--- src/rtl/legv8_pkg.sv ---
// Shared types and constants for the LegV8 fetch path.
// The PS encodings let the control path map pc_advance straight onto the PC select.
package legv8_pkg;

  localparam int INSTR_W = 32;

  localparam logic [1:0] PS_HOLD = 2'b00;
  localparam logic [1:0] PS_INC  = 2'b01;

  typedef enum logic [1:0] {
    ST_IDLE = 2'b00,
    ST_REQ  = 2'b01,
    ST_HAVE = 2'b10
  } fetch_state_e;

  function automatic logic [1:0] pc_select(input logic advance);
    return advance ? PS_INC : PS_HOLD;
  endfunction

endpackage

--- src/rtl/fetch_timeout_counter.sv ---
// Clearable up-counter that counts cycles spent waiting on memory.
// The terminal flag is raised while the count equals TIMEOUT-1.
module fetch_timeout_counter #(
  parameter int TIMEOUT = 16
) (
  input  logic clock,
  input  logic reset,
  input  logic clear_i,
  input  logic inc_i,
  output logic term_o
);

  localparam int CW = $clog2(TIMEOUT);

  logic [CW-1:0] count_q, count_d;

  always_ff @(posedge clock or posedge reset) begin
    if (reset) begin
      count_q <= '0;
    end else begin
      count_q <= count_d;
    end
  end

  always_comb begin
    count_d = count_q;
    if (clear_i) begin
      count_d = '0;
    end else if (inc_i && !term_o) begin
      count_d = count_q + 1'b1;
    end
  end

  assign term_o = (count_q == CW'(TIMEOUT - 1));

endmodule

--- src/rtl/instruction_fetch_unit.sv ---
// Fetches the instruction at PC over a req/ack memory port and holds it for
// decode under valid/ready; pulses pc_advance once per completed fetch.
module instruction_fetch_unit #(
  parameter int ADDR_W  = 64,
  parameter int INSTR_W = 32,
  parameter int TIMEOUT = 16
) (
  input  logic              clock,
  input  logic              reset,
  input  logic              enable,
  input  logic              flush,
  input  logic [ADDR_W-1:0] PC,
  output logic              pc_advance,
  output logic              mem_req,
  output logic [ADDR_W-1:0] mem_addr,
  input  logic              mem_ack,
  input  logic [INSTR_W-1:0] mem_data,
  output logic [INSTR_W-1:0] instr,
  output logic [ADDR_W-1:0] instr_pc,
  output logic              instr_valid,
  input  logic              instr_ready,
  output logic              fetch_err
);

  import legv8_pkg::*;

  fetch_state_e state_q, state_d;

  logic               mem_req_q, mem_req_d;
  logic [ADDR_W-1:0]  mem_addr_q, mem_addr_d;
  logic [INSTR_W-1:0] instr_q, instr_d;
  logic [ADDR_W-1:0]  instr_pc_q, instr_pc_d;
  logic               instr_valid_q, instr_valid_d;
  logic               pc_advance_q, pc_advance_d;
  logic               fetch_err_q, fetch_err_d;

  logic              tmo_term;
  logic [ADDR_W-1:0] fetch_addr;
  logic              issue_ok;
  logic              issue_bad;

  fetch_timeout_counter #(
    .TIMEOUT(TIMEOUT)
  ) u_timeout (
    .clock   (clock),
    .reset   (reset),
    .clear_i (state_q != ST_REQ),
    .inc_i   (state_q == ST_REQ),
    .term_o  (tmo_term)
  );

  // While pc_advance is high the PC register steps on this very edge, so the
  // follow-on address comes from the address just fetched rather than PC.
  assign fetch_addr = pc_advance_q ? (mem_addr_q + ADDR_W'(4)) : PC;
  assign issue_ok   = enable && !fetch_err_q && (fetch_addr[1:0] == 2'b00);
  assign issue_bad  = enable && !fetch_err_q && (fetch_addr[1:0] != 2'b00);

  always_ff @(posedge clock or posedge reset) begin
    if (reset) begin
      state_q <= ST_IDLE;
    end else begin
      state_q <= state_d;
    end
  end

  always_comb begin
    state_d = state_q;
    if (flush) begin
      state_d = ST_IDLE;
    end else begin
      case (state_q)
        ST_IDLE: if (issue_ok) state_d = ST_REQ;
        ST_REQ: begin
          if (mem_ack)       state_d = ST_HAVE;
          else if (tmo_term) state_d = ST_IDLE;
        end
        ST_HAVE: if (instr_ready) state_d = issue_ok ? ST_REQ : ST_IDLE;
        default: state_d = ST_IDLE;
      endcase
    end
  end

  always_comb begin
    mem_req_d     = mem_req_q;
    mem_addr_d    = mem_addr_q;
    instr_d       = instr_q;
    instr_pc_d    = instr_pc_q;
    instr_valid_d = instr_valid_q;
    pc_advance_d  = 1'b0;
    fetch_err_d   = fetch_err_q;
    if (flush) begin
      instr_valid_d = 1'b0;
      mem_req_d     = 1'b0;
    end else begin
      case (state_q)
        ST_IDLE: begin
          if (issue_ok) begin
            mem_req_d  = 1'b1;
            mem_addr_d = fetch_addr;
          end else if (issue_bad) begin
            fetch_err_d = 1'b1;
          end
        end
        ST_REQ: begin
          if (mem_ack) begin
            instr_d       = mem_data;
            instr_pc_d    = mem_addr_q;
            instr_valid_d = 1'b1;
            mem_req_d     = 1'b0;
            pc_advance_d  = 1'b1;
          end else if (tmo_term) begin
            fetch_err_d = 1'b1;
            mem_req_d   = 1'b0;
          end
        end
        ST_HAVE: begin
          if (instr_ready) begin
            instr_valid_d = 1'b0;
            if (issue_ok) begin
              mem_req_d  = 1'b1;
              mem_addr_d = fetch_addr;
            end else if (issue_bad) begin
              fetch_err_d = 1'b1;
            end
          end
        end
        default: mem_req_d = 1'b0;
      endcase
    end
  end

  always_ff @(posedge clock or posedge reset) begin
    if (reset) begin
      mem_req_q     <= 1'b0;
      mem_addr_q    <= '0;
      instr_q       <= '0;
      instr_pc_q    <= '0;
      instr_valid_q <= 1'b0;
      pc_advance_q  <= 1'b0;
      fetch_err_q   <= 1'b0;
    end else begin
      mem_req_q     <= mem_req_d;
      mem_addr_q    <= mem_addr_d;
      instr_q       <= instr_d;
      instr_pc_q    <= instr_pc_d;
      instr_valid_q <= instr_valid_d;
      pc_advance_q  <= pc_advance_d;
      fetch_err_q   <= fetch_err_d;
    end
  end

  assign mem_req     = mem_req_q;
  assign mem_addr    = mem_addr_q;
  assign instr       = instr_q;
  assign instr_pc    = instr_pc_q;
  assign instr_valid = instr_valid_q;
  assign pc_advance  = pc_advance_q;
  assign fetch_err   = fetch_err_q;

endmodule
--- config.mk ---
export PLATFORM = asap7
export DESIGN_NAME = instruction_fetch_unit
export DESIGN_NICKNAME = d
export VERILOG_FILES = /design/src/rtl/legv8_pkg.sv /design/src/rtl/fetch_timeout_counter.sv /design/src/rtl/instruction_fetch_unit.sv
export SDC_FILE = /design/constraint.sdc
export NUM_CORES = 1
export LEC_CHECK = 0
export BUFFER_PORTS_ARGS = -buffer_cell BUFx4_ASAP7_75t_R
export CAP_MARGIN = 0
export CORE_ASPECT_RATIO = 0.9
export CORE_MARGIN = 1.2
export CORE_UTILIZATION = 50
export CORNER = TC
export CTS_CLUSTER_DIAMETER = 5
export DETAILED_ROUTE_END_ITERATION = 16
export GPL_TIMING_DRIVEN = 0
export PLACE_DENSITY = 0.79
export SYNTH_ARGS = -nofsm -noshare
export SYNTH_HDL_FRONTEND = slang
export SYNTH_SLANG_ARGS = --single-unit
--- constraint.sdc ---
# times in ps, capacitances in fF
create_clock -name clock -period 480 [get_ports clock]
set_clock_uncertainty 15 [all_clocks]
set_input_delay 48 -clock clock [delete_from_list [all_inputs] [get_ports clock]]
set_output_delay 48 -clock clock [all_outputs]
set_load 10 [all_outputs]
==> results of run 1 <==
-- state kept, by name, summed over array words and instances (netlist names) --
| signal | cells |
|---|---|
| instr_valid | 1 |
| instr | 32 |
| state_q | 2 |
| mem_addr | 64 |
| mem_req | 1 |
| pc_advance | 1 |
| fetch_err | 1 |
| instr_pc | 64 |
| u_timeout.count_q | 4 |
-- metrics by stage --
stage,setup WS [ps],util,power [mW],hold WS (ps),instances
floorplan,83.5,-,0.432,27.6,1165
global placement,57.3,0.653,0.495,43.8,1544
detailed placement,54.7,0.656,0.498,43.8,1546
CTS,27.6,0.713,0.883,0.374,1703
global route,10.6,0.715,0.903,0.0736,1710
finish,32.1,0.715,0.882,2.43,1710
-- area by class of cell --
type | count | area [um^2]
fillers | 1371 | 76.3
flip-flops and latches | 170 | 64.4
multi-input cells | 578 | 59.0
repair buffers | 399 | 37.5
inverters | 175 | 7.71
tie cells | 170 | 7.44
plain buffers | 72 | 5.67
clock buffers | 18 | 3.54
well taps | 114 | 3.32
clock inverters | 14 | 2.57
-- power groups by stage --
stage | Sequential (mW) | Clock, mW | Combinational, mW
2_1_floorplan | 0.313 | 0 | 0.119
3_3_place_gp | 0.314 | 0 | 0.181
3_5_place_dp | 0.314 | 0 | 0.184
4_1_cts | 0.306 | 0.375 | 0.202
5_1_grt | 0.306 | 0.387 | 0.210
6_report | 0.306 | 0.374 | 0.203
-- metal layers --
| layer | vias to the layer above | GRT usage |
|---|---|---|
| M3 | 1045 | 0.261 |
| M4 | 161 | 0.0447 |
| M2 | 6581 | 0.305 |
| M5 | 0 | 0.0244 |
| M1 | 4350 | - |
| M7 | - | 0 |
| M6 | 0 | 0 |
-- worst paths after layout --
kind / cells after the start / end / start / slack [ps]
worst min register to register: 1 / fetch_err / fetch_err / 44
min in group asynchronous: 4 / instr_pc[16] / reset / 3
worst max-delay path: 6 / pc_advance / pc_advance / 32
worst min-delay path: 4 / state_q[1] / flush / 2
max in group asynchronous: 5 / mem_addr[45] / reset / 330
worst max register to register: 10 / mem_addr[42] / pc_advance / 49
-- cells by family (layout without fill, tap and decap cells) --
| logic type | Yosys count | after routing | share of synthesized area |
|---|---|---|---|
| simple gates | 318 | 318 | 0.221 |
| buf+inv | 247 | 678 | 0.0974 |
| flops | 170 | 170 | 0.471 |
| compound gates | 260 | 260 | 0.211 |
| other cells | 1 | 170 | 0.000320 |
-- worst max-delay path, cell delays in order (launching register included) --
cell,delay [ps]
DFFASRHQNx1,55
BUFx2,37
INVx1,19
BUFx2,38
BUFx2,53
BUFx2,46
BUFx4,45
-- cells in the final DEF, fill, tap and decap left out, drive strengths merged, types with 8 or more instances in the layout --
| master | synthesis | final |
|---|---|---|
| DFFASRHQN | 170 | 170 |
| OA211 | 9 | 9 |
| TIEHI | 1 | 170 |
| INV | 175 | 185 |
| OR3 | 40 | 40 |
| OAI21 | 21 | 21 |
| NAND2 | 88 | 88 |
| AO22 | 16 | 16 |
| OR5 | 14 | 14 |
| NOR2 | 20 | 20 |
| AND3 | 24 | 24 |
| AND2 | 16 | 16 |
| AO221 | 17 | 17 |
| AO21 | 40 | 40 |
| OR2 | 45 | 45 |
| NAND3 | 8 | 8 |
| AND4 | 8 | 8 |
| OA22 | 17 | 17 |
| AOI21 | 14 | 14 |
| BUF | 72 | 489 |
| OA21 | 119 | 119 |
| OR4 | 39 | 39 |
| AND5 | 11 | 11 |
==> impl_metrics.py, run 1 <==
metrics = {
    "pwr": {
        "swShare": 0.366,
        "p_seq_frac": 0.346,
        "power_density_nw_per_um2": 4610,
        "ir_drop_mv": 2.12,
        "comb_power_share": 0.230,
        "clkPwrFrac": 0.423,
        "p_leak_nw": 170,
        "p_int_uw": 559,
        "p_sw_uw": 323,
    },
    "yosys": {
        "synth_area_leaders": "DFFASRHQNx1 (47%), OA21x2 (8.9%), NAND2x1 (5.6%)",
        "syn_inst": 996,
        "synth.avg_cell_area_um2": 0.137,
        "synth_top_area_frac": 0.471,
        "synth_commonest_cells": "INVx1 (175), DFFASRHQNx1 (170), OA21x2 (119)",
        "synthFlopType": "DFFASRHQNx1",
        "ys_ff_latch": 170,
        "synth_most_common_cell": "INVx1",
        "syn-cell-area_um2": 137,
        "synth-async-reset-ratio": 1.00,
        "yosysWarnings": 1,
        "synth_area_leader_cell": "DFFASRHQNx1",
        "synthDistinctLibCells": 32,
        "synth_seq_area_share": 0.471,
    },
    "job": {
        "drv_cap": 0,
    },
    "placed_design": {
        "place_area_um2": 176,
        "gp_congestion": 0.579,
        "dpl.hpwl_um": 2860,
        "port_buffers": 265,
    },
    "timing": {
        "fin_crit_ps": 448,
        "fmax_mhz": 2230,
        "maxSlewHeadroom": 0.607,
        "setup_viol": 0,
        "final_hold_viol_count": 0,
        "finalMaxSlewViolations": 0,
        "worst_pin_slew_ps": 126,
        "final.period_utilization": 0.933,
        "setup_tns_ps": 0,
        "rsz0062_at_grt": "no",
    },
    "die": {
        "num_io_pins": 266,
        "core_area_um2": 268,
        "initial_core_util": 0.511,
        "die_x_um": 19.8,
        "die_y_um": 18.1,
        "fp-row-count": 57,
        "die-area_um2": 359,
    },
    "cts": {
        "numCtsBuffers": 17,
        "cts-root-buf": "BUFx4",
        "cts_setup_buffers": 0,
        "cts_tree": "built",
        "cts_sinks": 170,
        "path_clk_slew_ps": 19,
        "cts_hold_buf": 125,
        "clock_latency_ps": 88,
        "ctsResizeCount": 0,
        "clk_path_buf_depth": 2,
        "h-tree-depth": 4,
    },
    "route": {
        "vias": 12100,
        "dr_wl_m4_um": 562,
        "wl_m2_um": 1340,
        "ant_nets": 0,
        "drc": 0,
        "viasPerCell": 7.10,
        "top_layer_used": "M5",
        "routedWlPerCell_um": 2.28,
        "first_pass_iters": 4,
        "wl_um": 3910,
        "m3_length_um": 1880,
        "drtIter0Drc": 370,
    },
    "global_routing": {
        "overflow": 0,
        "grt_usage": 0.129,
        "grt_pass1_vias": 11000,
        "grt_max_degree": 66,
        "grt_pass1_wl_um": 5860,
    },
    "setup_path": {
        "required_ps": 417,
        "cp-end-kind": "primary output",
        "crit_path_start_kind": "register",
        "cp.arrival_ps": 385,
        "critPathMaxFanout": 10,
        "criticalPathCategory": "register to primary output",
    },
    "layout": {
        "area_growth_pct": 39.8,
        "drive_gt1_frac": 0.447,
        "diodes": 0,
        "post-route-cell-area_um2": 191,
        "fin_nets": 1685,
    },
    "outcome": {
        "outcome": "finished clean",
    },
    "min_path": {
        "holdCritPathClass": "input port to register",
    },
}
Note: power is estimated with default switching activity, not from simulation.
==> run 2, diff against run 1 <==
--- a/config.mk
+++ b/config.mk
@@ -17,4 +17,6 @@
 export PLACE_DENSITY = 0.79
 export SYNTH_ARGS = -nofsm -noshare
 export SYNTH_HDL_FRONTEND = slang
+export SYNTH_HIERARCHICAL = 1
+export SYNTH_MINIMUM_KEEP_SIZE = 0
 export SYNTH_SLANG_ARGS = --single-unit
==> impl_metrics.py, run 2 <==
metrics = {
    "pwr": {
        "ir_drop_mv": 2.64,
        "p_leak_nw": 165,
        "power_density_nw_per_um2": 6720,
    },
    "job": {
        "drv_cap": 0,
    },
    "timing": {
        "worst_pin_slew_ps": 117,
        "setup_ws_ps": 29.8,
        "finalMaxSlewViolations": 0,
        "rsz0062_at_grt": "no",
        "fmax_mhz": 2220,
        "final_hold_viol_count": 0,
        "setup_viol": 0,
        "final.period_utilization": 0.938,
        "fin_crit_ps": 450,
        "maxSlewHeadroom": 0.635,
        "setup_tns_ps": 0,
    },
    "yosys": {
        "synthFlopType": "DFFASRHQNx1",
        "ys_ff_latch": 170,
        "synth_seq_area_share": 0.468,
        "synth_most_common_cell": "INVx1",
        "synthDistinctLibCells": 36,
        "syn_inst": 1020,
        "syn-cell-area_um2": 138,
        "synth-async-reset-ratio": 1.00,
        "synth_area_leaders": "DFFASRHQNx1 (47%), OA21x2 (7.9%), INVx1 (6.2%)",
        "yosysWarnings": 33,
        "synth_area_leader_cell": "DFFASRHQNx1",
        "synth_commonest_cells": "INVx1 (194), DFFASRHQNx1 (170), OA21x2 (106)",
        "synth_top_area_frac": 0.468,
        "synth.avg_cell_area_um2": 0.135,
    },
    "die": {
        "die-area_um2": 361,
        "fp-row-count": 57,
        "num_io_pins": 266,
        "die_y_um": 18.1,
        "core_area_um2": 268,
        "initial_core_util": 0.513,
        "die_x_um": 19.9,
    },
    "route": {
        "drc": 0,
        "wl_um": 4060,
        "routedWlPerCell_um": 2.30,
        "vias": 12500,
        "ant_nets": 0,
        "drtIter0Drc": 352,
        "first_pass_iters": 4,
        "viasPerCell": 7.12,
    },
    "cts": {
        "numCtsBuffers": 17,
        "ctsResizeCount": 0,
        "h-tree-depth": 4,
        "clk_path_buf_depth": 2,
        "clock_latency_ps": 91,
        "cts_sinks": 170,
        "cts_tree": "built",
        "cts_setup_buffers": 0,
        "cts-root-buf": "BUFx4",
        "path_clk_slew_ps": 19,
    },
    "placed_design": {
        "port_buffers": 264,
        "pre_cts_ws_ps": 39.9,
        "place_area_um2": 176,
        "gp_congestion": 0.572,
        "dpl.hpwl_um": 2940,
        "placed_cells": 1568,
    },
    "setup_path": {
        "worstReg2RegEnd": "mem_addr[39]",
        "rr_startpoint": "mem_addr[3]",
        "criticalPathCategory": "register to register",
        "cp.arrival_ps": 514,
        "cp-end-kind": "register",
        "critPathLaunch": "mem_addr[3]",
        "critPathMaxFanout": 7,
        "reg2regPathDepth": 7,
        "r2r_setup_slack_ps": 30,
        "crit_path_start_kind": "register",
        "required_ps": 544,
    },
    "min_path": {
        "min_to": "state_q[1]",
        "hold_depth": 4,
        "min_from": "flush",
        "holdCritPathClass": "input port to register",
    },
    "layout": {
        "multi_input_area_um2": 58.6,
        "post-route-cell-area_um2": 194,
        "drive_gt1_frac": 0.423,
        "diodes": 0,
        "layout_common_cells": "BUFx4 (266), BUFx2 (239), INVx1 (193)",
        "final-seq-area_um2": 64.4,
        "n_fill_cell": 1332,
        "layout_commonest_cell": "BUFx4",
        "area_growth_pct": 41.1,
        "final_cells": 1762,
        "fin_nets": 1737,
    },
    "outcome": {
        "outcome": "finished clean",
    },
    "global_routing": {
        "grt_usage": 0.134,
        "grt_pass1_wl_um": 6080,
        "grt_pass1_vias": 11300,
        "grt_max_degree": 68,
        "overflow": 0,
    },
}
==> run 2: cell count changes after synthesis, sizes merged, moves of 7 or more <==
cell / previous run / this run
OA21: 119 / 106
INV: 175 / 196
OR3: 40 / 51
OR2: 45 / 9
AO21: 40 / 84
BUF: 72 / 79
==> run 2: worst max-delay path, cell delays in order (launching register included) <==
cell and delay (ps):
DFFASRHQNx1 80, OR5x1 51, BUFx3 26, OR4x2 60, OR3x1 49, OR5x1 67
OR5x1 50, OA211x2 36
==> run 2: worst max-delay path by stage <==
| stage | to | cells after the start |
|---|---|---|
| floorplan | mem_addr[39] | 8 |
| global placement | mem_addr[39] | 8 |
| detailed placement | mem_addr[39] | 8 |
| CTS | mem_addr[39] | 8 |
| global route | mem_addr[39] | 8 |
| finish | mem_addr[39] | 7 |
==> run 2: cell families (layout without fill, tap and decap cells) <==
logic type             count (synthesis)  count (layout)  share of synthesized area
AO/OA/AOI/OAI                        302             302                      0.240
buffers and inverters                275             735                      0.105
other                                  2             170                   0.000636
AND/OR/NAND/NOR                      271             271                      0.185
flip-flops                           170             170                      0.468
==> run 2: per-stage QoR <==
stage | hold slack, ps | utilization | total power, mW
after floorplan | 20.5 | - | 0.774
after global placement | 48.0 | 0.653 | 0.917
after detailed placement | 51.2 | 0.656 | 0.922
after CTS | 0.717 | 0.722 | 1.30
after global routing | 0.302 | 0.723 | 1.34
final | 0.677 | 0.723 | 1.30
==> run 2: final cells by class <==
type / count / area share
Buffer: 79 / 0.0303
Clock buffer: 19 / 0.0188
Clock inverter: 13 / 0.0133
Inverter: 196 / 0.0447
Multi-Input combinational cell: 573 / 0.302
Sequential cell: 170 / 0.332
Tap cell: 114 / 0.0171
Tie cell: 170 / 0.0383
Timing Repair Buffer: 428 / 0.204
==> run 2: repair_timing <==
| action | CTS | global route |
|---|---|---|
| endpoints found under the hold margin | 147 | 5 |
| hold buffers | 157 | 5 |
| endpoints found under the setup margin | 0 | 0 |
==> run 2: routing by layer <==
metal,up-vias,GRT usage,wire [um]
M1,4501,-,-
M2,6681,0.321,1340
M3,1172,0.263,1880
M4,190,0.0430,657
M5,4,0.0328,169
M6,0,0,0
M7,-,0,0
==> run 2: report_power, final <==
part | internal [mW] | total (mW) | switching (mW) | leakage [nW]
Sequential | 0.361 | 0.402 | 0.0415 | 26.5
Clock | 0.176 | 0.364 | 0.188 | 7.37
Combinational | 0.203 | 0.538 | 0.335 | 131
Total | 0.740 | 1.30 | 0.565 | 165
==> run 3, diff against run 2 <==
==> constraint.sdc (replaced) <==
# times in ps, capacitances in fF
create_clock -name clock -period 380 [get_ports clock]
set_clock_uncertainty 15 [all_clocks]
set_input_delay 38 -clock clock [delete_from_list [all_inputs] [get_ports clock]]
set_output_delay 38 -clock clock [all_outputs]
set_load 10 [all_outputs]
==> impl_metrics.py, run 3 (synthesis results as in run 2) <==
metrics = {
    "placed_design": {
        "port_buffers": 264,
        "gp_congestion": 0.575,
        "dpl.hpwl_um": 2930,
        "place_area_um2": 176,
        "pre_cts_ws_ps": -58.9,
    },
    "global_routing": {
        "grt_pass1_wl_um": 6440,
        "grt_usage": 0.142,
        "overflow": 0,
        "grt_max_degree": 71,
        "grt_pass1_vias": 12000,
    },
    "setup_path": {
        "required_ps": 431,
        "rr_startpoint": "mem_addr[12]",
        "criticalPathCategory": "register to register",
        "critPathMaxFanout": 8,
        "cp.arrival_ps": 437,
        "critPathLaunch": "mem_addr[12]",
        "reg2regPathDepth": 9,
        "cp-end-kind": "register",
        "crit_path_start_kind": "register",
    },
    "route": {
        "routedWlPerCell_um": 2.29,
        "first_pass_iters": 4,
        "drtIter0Drc": 361,
        "wl_um": 4300,
        "viasPerCell": 7.03,
        "ant_nets": 0,
        "drc": 0,
        "vias": 13200,
    },
    "min_path": {
        "min_from": "PC[30]",
        "hold_depth": 5,
        "holdCritPathClass": "input port to register",
    },
    "pwr": {
        "ir_drop_mv": 3.10,
        "p_leak_nw": 181,
        "power_density_nw_per_um2": 8330,
    },
    "timing": {
        "fin_crit_ps": 386,
        "setup_viol": 8,
        "setup_ws_ps": -6.07,
        "final.period_utilization": 1.02,
        "rsz0062_at_grt": "yes",
        "maxSlewHeadroom": 0.557,
        "holdWs_ps": 2.14,
        "final_hold_viol_count": 0,
        "fmax_mhz": 2590,
        "setup_tns_ps": -28.5,
        "worst_pin_slew_ps": 142,
        "finalMaxSlewViolations": 0,
    },
    "cts": {
        "cts_sinks": 170,
        "cts_tree": "built",
        "path_clk_slew_ps": 18,
        "numCtsBuffers": 17,
        "clock_latency_ps": 87,
        "h-tree-depth": 4,
        "clk_path_buf_depth": 2,
        "cts-root-buf": "BUFx4",
    },
    "outcome": {
        "violations": "negative setup slack",
        "outcome": "finished, violations left",
    },
    "layout": {
        "layout_commonest_cell": "BUFx2",
        "n_fill_cell": 1218,
        "area_growth_pct": 48.3,
        "fin_nets": 1848,
        "post-route-cell-area_um2": 204,
        "drive_gt1_frac": 0.463,
        "layout_common_cells": "BUFx2 (282), BUFx4 (266), INVx1 (192)",
        "final_core_util": 0.760,
        "diodes": 0,
    },
    "die": {
        "core_area_um2": 268,
        "initial_core_util": 0.513,
        "die_y_um": 18.1,
        "fp-row-count": 57,
        "die_x_um": 19.9,
        "die-area_um2": 361,
        "num_io_pins": 266,
    },
    "job": {
        "drv_cap": 0,
    },
}
==> run 3: changes by cell type in the layout (fill, tap and decap cells not counted), sizes merged <==
cell / change
BUF: +110
CKINVDC: +1
==> run 3: repair_timing <==
item | CTS | global route
hold buffers | 226 | 3
hold endpoints to repair | 143 | 3
resized for setup | 24 | 15
gates cloned | 0 | 1
setup buffers | 27 | 19
pin swaps | 15 | 17
setup endpoints to repair | 84 | 113
==> run 3: through the flow <==
step	power (mW)	instances
after detailed placement	1.16	1568
final	1.70	1873
after CTS	1.68	1853
after floorplan	0.978	1188
after global routing	1.74	1873
after global placement	1.16	1566
==> run 3: critical path: stages (launching register included) <==
cell	delay, ps
DFFASRHQNx1	61
BUFx6f	23
OR4x1	39
OR3x1	33
BUFx6f	23
OR3x2	48
OR5x1	54
BUFx3	25
NAND3x1	14
AND3x1	26
==> run 3: power by group <==
group | switching, mW | internal (mW) | total (mW) | leakage [nW]
sequential | 0.0469 | 0.456 | 0.503 | 26.5
combinational | 0.441 | 0.288 | 0.730 | 147
clock | 0.245 | 0.224 | 0.469 | 7.62
total | 0.733 | 0.968 | 1.70 | 181
==> run 3: routing by layer <==
metal | track usage | wire length, um | vias to the layer above
M7 | 0 | 0 | -
M5 | 0.0301 | 149 | 2
M1 | - | - | 4722
M3 | 0.294 | 2090 | 1266
M4 | 0.0477 | 689 | 184
M2 | 0.324 | 1370 | 6994
M6 | 0 | 0 | 0
==> run 3: worst paths after layout <==
check	to	slack, ps
max reg2reg	mem_addr[38]	-6
max in group asynchronous	mem_addr[19]	221
min reg2reg	instr_pc[14]	54
min in group asynchronous	instr_valid	13
max	mem_addr[38]	-6
min	mem_addr[30]	2
==> run 3: cell type report <==
type | count | area, um^2 | share of cell area
clock inverters | 14 | 2.92 | 0.0143
multi-input cells | 573 | 58.8 | 0.288
flip-flops and latches | 170 | 64.4 | 0.316
plain buffers | 76 | 6.25 | 0.0306
clock buffers | 18 | 3.57 | 0.0175
inverters | 196 | 8.69 | 0.0426
well taps | 114 | 3.32 | 0.0163
repair buffers | 542 | 48.7 | 0.238
tie cells | 170 | 7.44 | 0.0364
